## src/rtl/lcd_bus_driver.sv

```systemverilog
// lcd_bus_driver: buffers command/data bytes in a small FIFO and writes each
// one to an HD44780-style LCD with registered setup / E-pulse / hold timing,
// then waits out the controller execution time before the next byte.
module lcd_bus_driver #(
  parameter int unsigned DEPTH       = 4,
  parameter int unsigned T_SETUP     = 1,
  parameter int unsigned T_PW        = 2,
  parameter int unsigned T_HOLD      = 1,
  parameter int unsigned T_EXEC      = 40,
  parameter int unsigned T_EXEC_LONG = 1600
) (
  input  logic       clk,
  input  logic       rst,
  input  logic       in_valid,
  output logic       in_ready,
  input  logic       in_rs,
  input  logic [7:0] in_data,
  output logic       busy,
  output logic       LCD_E,
  output logic       LCD_RS,
  output logic       LCD_RW,
  output logic [7:0] LCD_DATA
);

  localparam int unsigned AW   = $clog2(DEPTH);
  localparam int unsigned M0   = (T_EXEC_LONG > T_EXEC) ? T_EXEC_LONG : T_EXEC;
  localparam int unsigned M1   = (M0 > T_PW) ? M0 : T_PW;
  localparam int unsigned M2   = (M1 > T_SETUP) ? M1 : T_SETUP;
  localparam int unsigned CMAX = (M2 > T_HOLD) ? M2 : T_HOLD;
  localparam int unsigned CW   = (CMAX > 1) ? $clog2(CMAX) : 1;

  localparam logic [2:0] S_IDLE  = 3'd0;
  localparam logic [2:0] S_SETUP = 3'd1;
  localparam logic [2:0] S_PULSE = 3'd2;
  localparam logic [2:0] S_HOLD  = 3'd3;
  localparam logic [2:0] S_EXEC  = 3'd4;

  localparam logic [CW-1:0] CNT_ONE    = CW'(1);
  localparam logic [CW-1:0] SETUP_LAST = CW'(T_SETUP - 1);
  localparam logic [CW-1:0] PW_LAST    = CW'(T_PW - 1);
  localparam logic [CW-1:0] HOLD_LAST  = CW'(T_HOLD - 1);
  localparam logic [CW-1:0] EXEC_LAST  = CW'(T_EXEC - 1);
  localparam logic [CW-1:0] LONG_LAST  = CW'(T_EXEC_LONG - 1);
  localparam logic [AW-1:0] PTR_ONE    = AW'(1);
  localparam logic [AW:0]   CNTF_ONE   = (AW+1)'(1);
  localparam logic [AW:0]   CNTF_FULL  = (AW+1)'(DEPTH);

  logic [8:0]    mem_q [DEPTH];
  logic [AW-1:0] wr_ptr_q, rd_ptr_q;
  logic [AW:0]   count_q;
  logic [8:0]    head;
  logic          push, pop;

  logic [2:0]    state_q, state_d;
  logic [CW-1:0] cnt_q, cnt_d;
  logic          e_q, e_d;
  logic          rs_q, rs_d;
  logic [7:0]    data_q, data_d;
  logic          long_q, long_d;

  assign head     = mem_q[rd_ptr_q];
  assign in_ready = (count_q != CNTF_FULL);
  assign push     = in_valid & in_ready;
  assign pop      = (state_q == S_IDLE) & (count_q != '0);
  assign busy     = (state_q != S_IDLE) | (count_q != '0);

  assign LCD_E    = e_q;
  assign LCD_RS   = rs_q;
  assign LCD_RW   = 1'b0;
  assign LCD_DATA = data_q;

  // FIFO storage: entries are {rs, data}
  always_ff @(posedge clk) begin
    if (push) mem_q[wr_ptr_q] <= {in_rs, in_data};
  end

  // FIFO pointers and occupancy; push and pop on one edge leave count unchanged
  always_ff @(posedge clk) begin
    if (rst) begin
      wr_ptr_q <= '0;
      rd_ptr_q <= '0;
      count_q  <= '0;
    end else begin
      if (push) wr_ptr_q <= wr_ptr_q + PTR_ONE;
      if (pop)  rd_ptr_q <= rd_ptr_q + PTR_ONE;
      if (push && !pop)      count_q <= count_q + CNTF_ONE;
      else if (!push && pop) count_q <= count_q - CNTF_ONE;
    end
  end

  // Next-state logic: the bus is loaded only on the IDLE pop, E is registered
  always_comb begin
    state_d = state_q;
    cnt_d   = cnt_q + CNT_ONE;
    e_d     = 1'b0;
    rs_d    = rs_q;
    data_d  = data_q;
    long_d  = long_q;
    case (state_q)
      S_IDLE: begin
        cnt_d = '0;
        if (count_q != '0) begin
          rs_d    = head[8];
          data_d  = head[7:0];
          long_d  = !head[8] && ((head[7:0] == 8'h01) || (head[7:0] == 8'h02) ||
                                 (head[7:0] == 8'h03));
          state_d = S_SETUP;
        end
      end
      S_SETUP: begin
        if (cnt_q == SETUP_LAST) begin
          e_d     = 1'b1;
          cnt_d   = '0;
          state_d = S_PULSE;
        end
      end
      S_PULSE: begin
        e_d = 1'b1;
        if (cnt_q == PW_LAST) begin
          e_d     = 1'b0;
          cnt_d   = '0;
          state_d = S_HOLD;
        end
      end
      S_HOLD: begin
        if (cnt_q == HOLD_LAST) begin
          cnt_d   = '0;
          state_d = S_EXEC;
        end
      end
      S_EXEC: begin
        if (cnt_q == (long_q ? LONG_LAST : EXEC_LAST)) begin
          cnt_d   = '0;
          state_d = S_IDLE;
        end
      end
      default: begin
        cnt_d   = '0;
        state_d = S_IDLE;
      end
    endcase
  end

  // Sequencer and LCD pin registers
  always_ff @(posedge clk) begin
    if (rst) begin
      state_q <= S_IDLE;
      cnt_q   <= '0;
      e_q     <= 1'b0;
      rs_q    <= 1'b0;
      data_q  <= 8'h00;
      long_q  <= 1'b0;
    end else begin
      state_q <= state_d;
      cnt_q   <= cnt_d;
      e_q     <= e_d;
      rs_q    <= rs_d;
      data_q  <= data_d;
      long_q  <= long_d;
    end
  end

endmodule
```

## config.mk

```make
export PLATFORM = asap7
export DESIGN_NAME = lcd_bus_driver
export DESIGN_NICKNAME = d
export VERILOG_FILES = /design/src/rtl/lcd_bus_driver.sv
export SDC_FILE = /design/constraint.sdc
export NUM_CORES = 1
export LEC_CHECK = 0
export ABC_AREA = 1
export BUFFER_PORTS_ARGS = -buffer_cell BUFx4_ASAP7_75t_R
export CORE_ASPECT_RATIO = 0.6
export CORE_MARGIN = 1
export CORE_UTILIZATION = 55
export CORNER = BC
export CTS_CLUSTER_DIAMETER = 5
export CTS_CLUSTER_SIZE = 28
export DETAILED_ROUTE_END_ITERATION = 12
export GPL_ROUTABILITY_DRIVEN = 0
export PLACE_DENSITY = 0.78
export SYNTH_ARGS = -nofsm -noshare
export SYNTH_HDL_FRONTEND = slang
export SYNTH_SLANG_ARGS = --single-unit
```

## constraint.sdc

```tcl
# times in ps, capacitances in fF
create_clock -name clk -period 200 [get_ports clk]
set_input_delay 30 -clock clk [delete_from_list [all_inputs] [get_ports clk]]
set_output_delay 30 -clock clk [all_outputs]
set_load 0.5 [all_outputs]
```

==> impl_metrics.toml, run 1 <==
[status]
outcome = "finished, final reports clean"

[job]
maxCapViolations = 0

[setup_path]
critical_path.max_fanout = 4
critPathArrivalTime_ps = 235
crit_type = "flop to flop"
critPathCaptureType = "flop"
cp.required_ps = 239
cp-start-kind = "flop"

[grt]
grt_pass1_wl_um = 1340
grt_pass1_vias = 2900
overflow = 0
grt_usage_pct = 7.94
grt_max_degree = 21

[drt]
via_per_inst = 6.57
drt_iter0_markers = 30
first_pass_iters = 3
vias = 3304
drc = 0
drt-total-wl_um = 862
postRouteAntennaNets = 0
wl_per_cell_um = 1.71

[final_layout]
antenna_cells = 0
num-fill-cells = 469
nNetsFinal = 456
syn_to_final_growth_pct = 13.0
drive_gt1_share_pct = 33.9
fin_area_um2 = 57.2
layout_commonest_cell = "DFFHQNx1"
finalCoreUtilization_pct = 63.7
layout_common_cells = "70 x DFFHQNx1, 48 x NOR2x1, 47 x INVx1"

[die]
ios = 25
coreArea_um2 = 89.8
dieArea_um2 = 136
start_util_pct = 56.4
fp.dieW_um = 14.4
row_count = 27
die_y_um = 9.43

[timing]
skew_ps = 3.50
relSlewSlack_pct = 74.4
worst-slew-pin-transition_ps = 82.0
fin_crit_ps = 196
tns_ps = 0
rsz0062_at_grt = "true"
timing.final.crit_share_pct = 97.8
drv_slew = 0
hold_viol = 0
fmax_mhz = 5110
finalSetupViolCount = 0

[place]
dp.final_hpwl_um = 641
place_area_um2 = 54.5
portBuffers = 23

[logic_synthesis]
synth-async-reset-ratio_pct = 0
syn_avg_cell_area_um2 = 0.127
syn_inst = 398
synth_seq_cells = 70
synth_cell_types = 33
ys_seq_area_share_pct = 40.3
yosys-top-cells-area = "DFFHQNx1 40%, NOR2x1 8.6%, OA21x2 8.1%"
synth_ff_type = "DFFHQNx1"
ys.warnings.count = 1
yosysTopAreaCell = "DFFHQNx1"
synth.top_cell.area_share_pct = 40.3
syn-num-nets = 410
synth_area_um2 = 50.6

[clock_network]
clock_path_buffers = 2
cts_tree = "done"
htree_num_levels = 3
worstSkewPairLatency_ps = 47
numClockSinks = 70
cts_made_buffers = 9
clk_pin_slew_ps = 18
root_buffer = "BUFx4"

[power_and_ir_drop]
power.density_mw_per_mm2 = 39300
leakage_nw = 37.5
peakVddDrop_v = 0.00949
total_power_mw = 2.25

[worst_hold_path]
hp-class = "input pin to flop"
==> routing by layer <==
| metal | vias up | wire length, um | share of wire, % | track usage, % |
|---|---|---|---|---|
| M2 | 1744 | 398 | 46 | 20.7 |
| M4 | 23 | 94 | 11 | 2.99 |
| M6 | 0 | 0 | 0 | 0 |
| M1 | 1368 | - | - | - |
| M5 | 0 | 20 | 2.3 | 2.43 |
| M3 | 169 | 349 | 40 | 12.8 |
| M7 | - | 0 | 0 | 0 |
==> cells in the mapped netlist, types with 2 or more instances <==
master / number
DFFHQNx1: 70
NOR2x1: 50
INVx1: 48
NAND2x1: 42
OA21x2: 40
AO21x1: 36
AND2x2: 20
AND3x1: 15
AOI21x1: 12
BUFx2: 9
OAI22x1: 7
OAI21x1: 6
OR2x2: 6
NAND3x1: 5
BUFx12f: 3
BUFx6f: 3
NAND2x2: 3
NOR3x1: 3
XOR2x2: 3
AO21x2: 2
AOI22x1: 2
OR3x1: 2
==> flip-flops by register name, indices dropped and copies added, names as in the netlist, 2 cells and up, named ones only <==
name and cells:
LCD_DATA 8, cnt_q 11, count_q 3, mem_q 36
rd_ptr_q 2, state_q 3, wr_ptr_q 2
==> what timing repair did <==
item / in CTS / in global routing
hold buffers: 0 / 0
hold endpoints to repair: 0 / 0
gates cloned: 0 / 2
setup endpoints to repair: 1 / 10
pin swaps: 2 / 1
resized for setup: 3 / 9
setup buffers: 5 / 2
==> stage by stage <==
step                      hold slack [ps]  setup WS, ps  cells
final                                2.50          4.33    503
after detailed placement             35.8          8.81    479
after global placement               35.5          11.5    479
after CTS                            1.06        -0.928    499
after floorplan                      32.2          2.08    398
after global routing                0.547         -1.76    503
==> worst max-delay path, stage by stage (launching register included) <==
cell,delay [ps]
DFFHQNx1,45
NAND2x2,16
BUFx3,17
INVx4,6
NAND2x2,9
NAND2x2,12
NOR2x2,11
INVx2,9
OR2x6,21
BUFx4f,16
NAND2x1,8
OA21x2,16
==> power breakdown <==
part | internal [mW] | switching (mW)
combinational | 0.524 | 0.508
sequential | 0.773 | 0.0890
clock | 0.167 | 0.187
total | 1.46 | 0.784
==> final timing paths <==
check,startpoint,to,slack [ps],depth (start not counted)
hold reg to reg,mem_q[3][2],mem_q[3][2],36,1
setup reg to reg,count_q[1],mem_q[3][5],4,11
hold / removal,in_data[3],mem_q[3][3],3,3
setup / recovery,count_q[1],mem_q[3][5],4,11
==> layout make-up <==
type / count / area (um2) / area share, %
multi-input cells: 261 / 26.3 / 45.9
repair buffers: 51 / 5.02 / 8.77
tie cells: 1 / 0.0437 / 0.0765
flip-flops and latches: 70 / 20.4 / 35.7
well taps: 54 / 1.57 / 2.75
clock inverters: 3 / 0.219 / 0.382
clock buffers: 13 / 1.37 / 2.40
inverters: 50 / 2.29 / 4.00
==> kinds of logic after synthesis <==
kind of cell	Yosys count	synth area share, %
and+or+nand+nor	151	28.2
AOI/OAI and AO/OA	106	21.8
DFF	70	40.3
buffers and inverters	66	8.32
xor gates and xnor gates	4	1.27
other	1	0.0864
Note: power is estimated with default switching activity, not from simulation.
==> inputs of run 2 (changes only) <==
==> constraint.sdc (replaced) <==
# times in ps, capacitances in fF
create_clock -name clk -period 200 [get_ports clk]
set_input_delay 40 -clock clk [delete_from_list [all_inputs] [get_ports clk]]
set_output_delay 40 -clock clk [all_outputs]
set_load 0.5 [all_outputs]
==> run 2 against run 1 <==
Against the previous run:
- clock power grew 39%
- flip-flop and latch count is the same
- combinational power grew 5%
- final area grew 1.8%
- largest power group unchanged
- count of clock-buffer cells in the layout grew 1
- critical path type is now flop to output pin
==> impl_metrics.toml, run 2 (synthesis results as in run 1) <==
[status]
outcome = "finished, final reports clean"

[power_and_ir_drop]
peakVddDrop_v = 0.00974
sw_frac_of_total_pct = 32.9
leakage_nw = 38.4
pwr-share-clk_pct = 20.2
p_switching_mw = 0.801
power.density_mw_per_mm2 = 41900
pwr-share-seq_pct = 35.4
p_int_mw = 1.64
combPwrFrac_pct = 44.4
total_power_mw = 2.44

[die]
fp.dieW_um = 14.4
die_y_um = 9.43
start_util_pct = 56.4
dieArea_um2 = 136
coreArea_um2 = 89.8
ios = 25
row_count = 27

[clock_network]
worstSkewPairLatency_ps = 47
hold_buffers = 0
clk_pin_slew_ps = 17
clock_path_buffers = 2
cts_made_buffers = 9
root_buffer = "BUFx4"
numClockSinks = 70
htree_num_levels = 3
cts_tree = "done"

[worst_hold_path]
whs_endpoint = "long_q"
whs_path_depth = 2
hp-class = "input pin to flop"
hold_start = "rst"

[drt]
first_pass_iters = 2
drc = 0
drt-total-wl_um = 857
drt_iter0_markers = 59
postRouteAntennaNets = 0
via_per_inst = 6.59
wl_per_cell_um = 1.69
vias = 3336

[timing]
hold_viol = 0
drv_slew = 0
rsz0062_at_grt = "true"
fmax_mhz = 5070
hold_slack_ps = 10.5
finalSetupViolCount = 0
worst-slew-pin-transition_ps = 82.3
fin_crit_ps = 197
timing.final.crit_share_pct = 98.6
tns_ps = 0
skew_ps = 2.94
relSlewSlack_pct = 74.3

[setup_path]
critPathMaxStageDelay_ps = 45
cp_cell_sequence = "NAND2x2 > NOR2x1 > AND2x2 > INVx2 > BUFx6f"
cp-start-kind = "flop"
critical_path.max_fanout = 2
critPathArrivalTime_ps = 157
crit_type = "flop to output pin"
crit_buf_inv = 2
rrSetupSlack_ps = 4
rr_endpoint = "mem_q[3][4]"
worst_path_max_delay_cell = "DFFHQNx1"
rr_worst_depth = 11
r2r_start = "count_q[0]"
critPathCaptureType = "output pin"
cp.required_ps = 160
crit_family = "simple AND/OR/NAND/NOR gates"

[grt]
m2_usage_pct = 20.9
grt_pass1_wl_um = 1380
overflow = 0
grt_usage_pct = 8.11
grt_pass1_vias = 2957
use_m3_pct = 13.4
gr-max-usage-layer = "M2"
grt_use_m4_pct = 3.57
grt_max_degree = 21

[final_layout]
drive_gt1_share_pct = 34.5
syn_to_final_growth_pct = 15.0
multi_input_area_um2 = 26.2
largest_reg_flops = 36
nNetsFinal = 459
regArea_um2 = 20.4
layout_common_cells = "69 x DFFHQNx1, 49 x NOR2x1, 47 x INVx1"
max_flop_register = "mem_q"
antenna_cells = 0
num-fill-cells = 458
finalNonFillerCells = 506
fin_area_um2 = 58.2
layout_commonest_cell = "DFFHQNx1"

[place]
portBuffers = 23
dp_cells = 479
dp.final_hpwl_um = 643
place_area_um2 = 54.6

[job]
maxCapViolations = 0
## run 2: changes by cell type in the layout (fill, tap and decap cells not counted), moves of 2 or more
cell | before | now
BUFx12 | 1 | 3
BUFx2 | 3 | 1
INVx3 | 3 | 1
BUFx6f | 3 | 6
## run 2: worst max path at each step
stage                    end  startpoint  depth (start not counted)
finish                  busy  count_q[0]                          5
global route            busy  count_q[0]                          5
CTS                 in_ready  count_q[1]                          5
detailed placement  cnt_q[8]    cnt_q[3]                          8
global placement    cnt_q[9]    cnt_q[1]                          6
floorplan           cnt_q[8]    cnt_q[9]                          8
## run 2: layout make-up
| class | count | area share, % |
|---|---|---|
| tap | 54 | 2.70 |
| inverter | 50 | 3.88 |
| timing repair buffer | 54 | 9.26 |
| multi-input combinational | 261 | 45.0 |
| clock inverter | 2 | 0.300 |
| tie | 1 | 0.0751 |
| sequential | 70 | 35.1 |
| clock buffer | 14 | 3.73 |
## run 2: routing by layer
layer  share of wire, %  up-vias  wire (um)
M1                    -     1374          -
M2                   47     1755        403
M3                   40      186        347
M4                   11       21         91
M5                  1.8        0         15
M6                    0        0          0
M7                    0        -          0
## run 2: what timing repair did
action / CTS / global route
cloned: 0 / 1
pin swaps: 2 / 2
setup buffers: 7 / 4
endpoints found under the setup margin: 1 / 13
gates resized for setup: 5 / 5
## run 2: stage by stage
| step | util [%] | setup slack, ps |
|---|---|---|
| after floorplan | - | 2.08 |
| after global placement | 60.8 | 12.2 |
| after detailed placement | 60.8 | 8.95 |
| after CTS | 64.2 | 0.436 |
| after global routing | 64.9 | -3.50 |
| final | 64.9 | 2.85 |
## run 2: power groups by stage
| stage | Sequential, mW | Combinational, mW | Clock [mW] |
|---|---|---|---|
| final | 0.863 | 1.08 | 0.492 |
| after global routing | 0.871 | 1.12 | 0.512 |
| after CTS | 0.864 | 1.04 | 0.496 |
| after detailed placement | 0.887 | 0.988 | 0 |
| after global placement | 0.885 | 0.981 | 0 |
| after floorplan | 0.883 | 0.806 | 0 |
==> inputs of run 3 (changes only) <==
==> constraint.sdc (replaced) <==
# times in ps, capacitances in fF
create_clock -name clk -period 200 [get_ports clk]
set_input_delay 40 -clock clk [delete_from_list [all_inputs] [get_ports clk]]
set_output_delay 40 -clock clk [all_outputs]
set_load 5 [all_outputs]
==> run 3 against run 2 <==
Against the previous run:
- sequential share of layout area rose by 0.45 points
- sequential power barely moved
- utilization down 0.78 points
- die area did not move
- global-route usage is 0.13 points higher
==> impl_metrics.toml, run 3 (synthesis results as in run 1) <==
[setup_path]
crit_type = "flop to output pin"
cp-start-kind = "flop"
critPathCaptureType = "output pin"
rr_worst_depth = 6
critical_path.max_fanout = 2
cp.required_ps = 160
critPathArrivalTime_ps = 159

[power_and_ir_drop]
power.density_mw_per_mm2 = 42200
leakage_nw = 37.5
peakVddDrop_v = 0.0110

[timing]
fin_crit_ps = 199
timing.final.crit_share_pct = 99.7
tns_ps = 0
relSlewSlack_pct = 74.2
rsz0062_at_grt = "true"
worst-slew-pin-transition_ps = 82.6
skew_ps = 2.64
hold_slack_ps = 11.4
fmax_mhz = 5020
finalSetupViolCount = 0
drv_slew = 0
hold_viol = 0
fin_ws_ps = 0.632

[place]
portBuffers = 23
dp.final_hpwl_um = 634
dpl_worst_slack_ps = 7.87

[final_layout]
drive_gt1_share_pct = 34.7
antenna_cells = 0
layout_common_cells = "68 x DFFHQNx1, 48 x NOR2x1, 46 x INVx1"
syn_to_final_growth_pct = 13.7
num-fill-cells = 453
layout_commonest_cell = "DFFHQNx1"
finalCoreUtilization_pct = 64.1
largest_reg_flops = 36
nNetsFinal = 457
max_flop_register = "mem_q"

[drt]
wl_per_cell_um = 1.68
first_pass_iters = 3
drt-total-wl_um = 845
drt_iter0_markers = 56
via_per_inst = 6.52
postRouteAntennaNets = 0
vias = 3284
drc = 0

[clock_network]
clock_path_buffers = 2
cts_tree = "done"
worstSkewPairLatency_ps = 46
cts_made_buffers = 9
numClockSinks = 70
clk_pin_slew_ps = 17
hold_buffers = 0
htree_num_levels = 3
root_buffer = "BUFx4"

[die]
fp.dieW_um = 14.4
die_y_um = 9.43
ios = 25
start_util_pct = 56.4
row_count = 27
coreArea_um2 = 89.8
dieArea_um2 = 136

[grt]
overflow = 0
grt_usage_pct = 8.24
grt_max_degree = 21
grt_pass1_vias = 3034
grt_pass1_wl_um = 1410

[status]
outcome = "finished, final reports clean"

[worst_hold_path]
hp-class = "input pin to flop"
whs_path_depth = 2

[job]
maxCapViolations = 0
==> run 3: cell types whose count changed in the layout (fill, tap and decap cells not counted), sizes merged <==
cell and change:
BUF -1, INV -1
==> run 3: per-layer routing <==
layer  up-vias  track usage (%)  wire (um)
M1        1370                -          -
M2        1740             21.1        393
M3         154             14.0        357
M4          20             3.43         78
M5           0             1.80         16
M6           0                0          0
M7           -                0          0
==> run 3: area by class of cell <==
class                      instances  area (um2)  area share, %
tap                               54        1.57           2.74
multi-input combinational        261        26.1           45.4
tie                                1      0.0437         0.0760
inverter                          50        2.29           3.98
clock inverter                     1      0.0729          0.127
sequential                        70        20.4           35.5
clock buffer                      15        1.85           3.22
timing repair buffer              52        5.12           8.90
==> run 3: final timing paths <==
check / startpoint / end / slack (ps)
max: count_q[0] / busy / 0.6
min: rst / long_q / 11
max reg2reg: cnt_q[1] / cnt_q[9] / 9
min reg2reg: mem_q[3][3] / mem_q[3][3] / 35
==> run 3: power by group <==
part	switching [mW]	internal [mW]	leakage, nW	total, mW
clock	0.187	0.224	1.54	0.412
combinational	0.567	0.583	24.9	1.15
sequential	0.0883	0.775	11.0	0.864
==> run 3: critical path, stage by stage (launching register included) <==
cell      delay (ps)
DFFHQNx2          47
NAND2x2           18
NOR2x2            11
AND2x4            16
INVx3              6
BUFx6f            13
==> run 3: per-stage QoR <==
step                total power, mW  area (um2)  cells
detailed placement             1.95        54.7    481
global route                   2.50        57.5    504
CTS                            2.41        57.4    503
floorplan                      1.74        50.7    398
global placement               1.94        54.7    481
finish                         2.43        57.5    504
==> run 3: what timing repair did <==
| action | 4_1_cts | 5_1_grt |
|---|---|---|
| setup endpoints to repair | 1 | 8 |
| gates resized for setup | 7 | 3 |
| hold endpoints to repair | 0 | 0 |
| pin swaps | 2 | 1 |
| setup buffers | 7 | 1 |
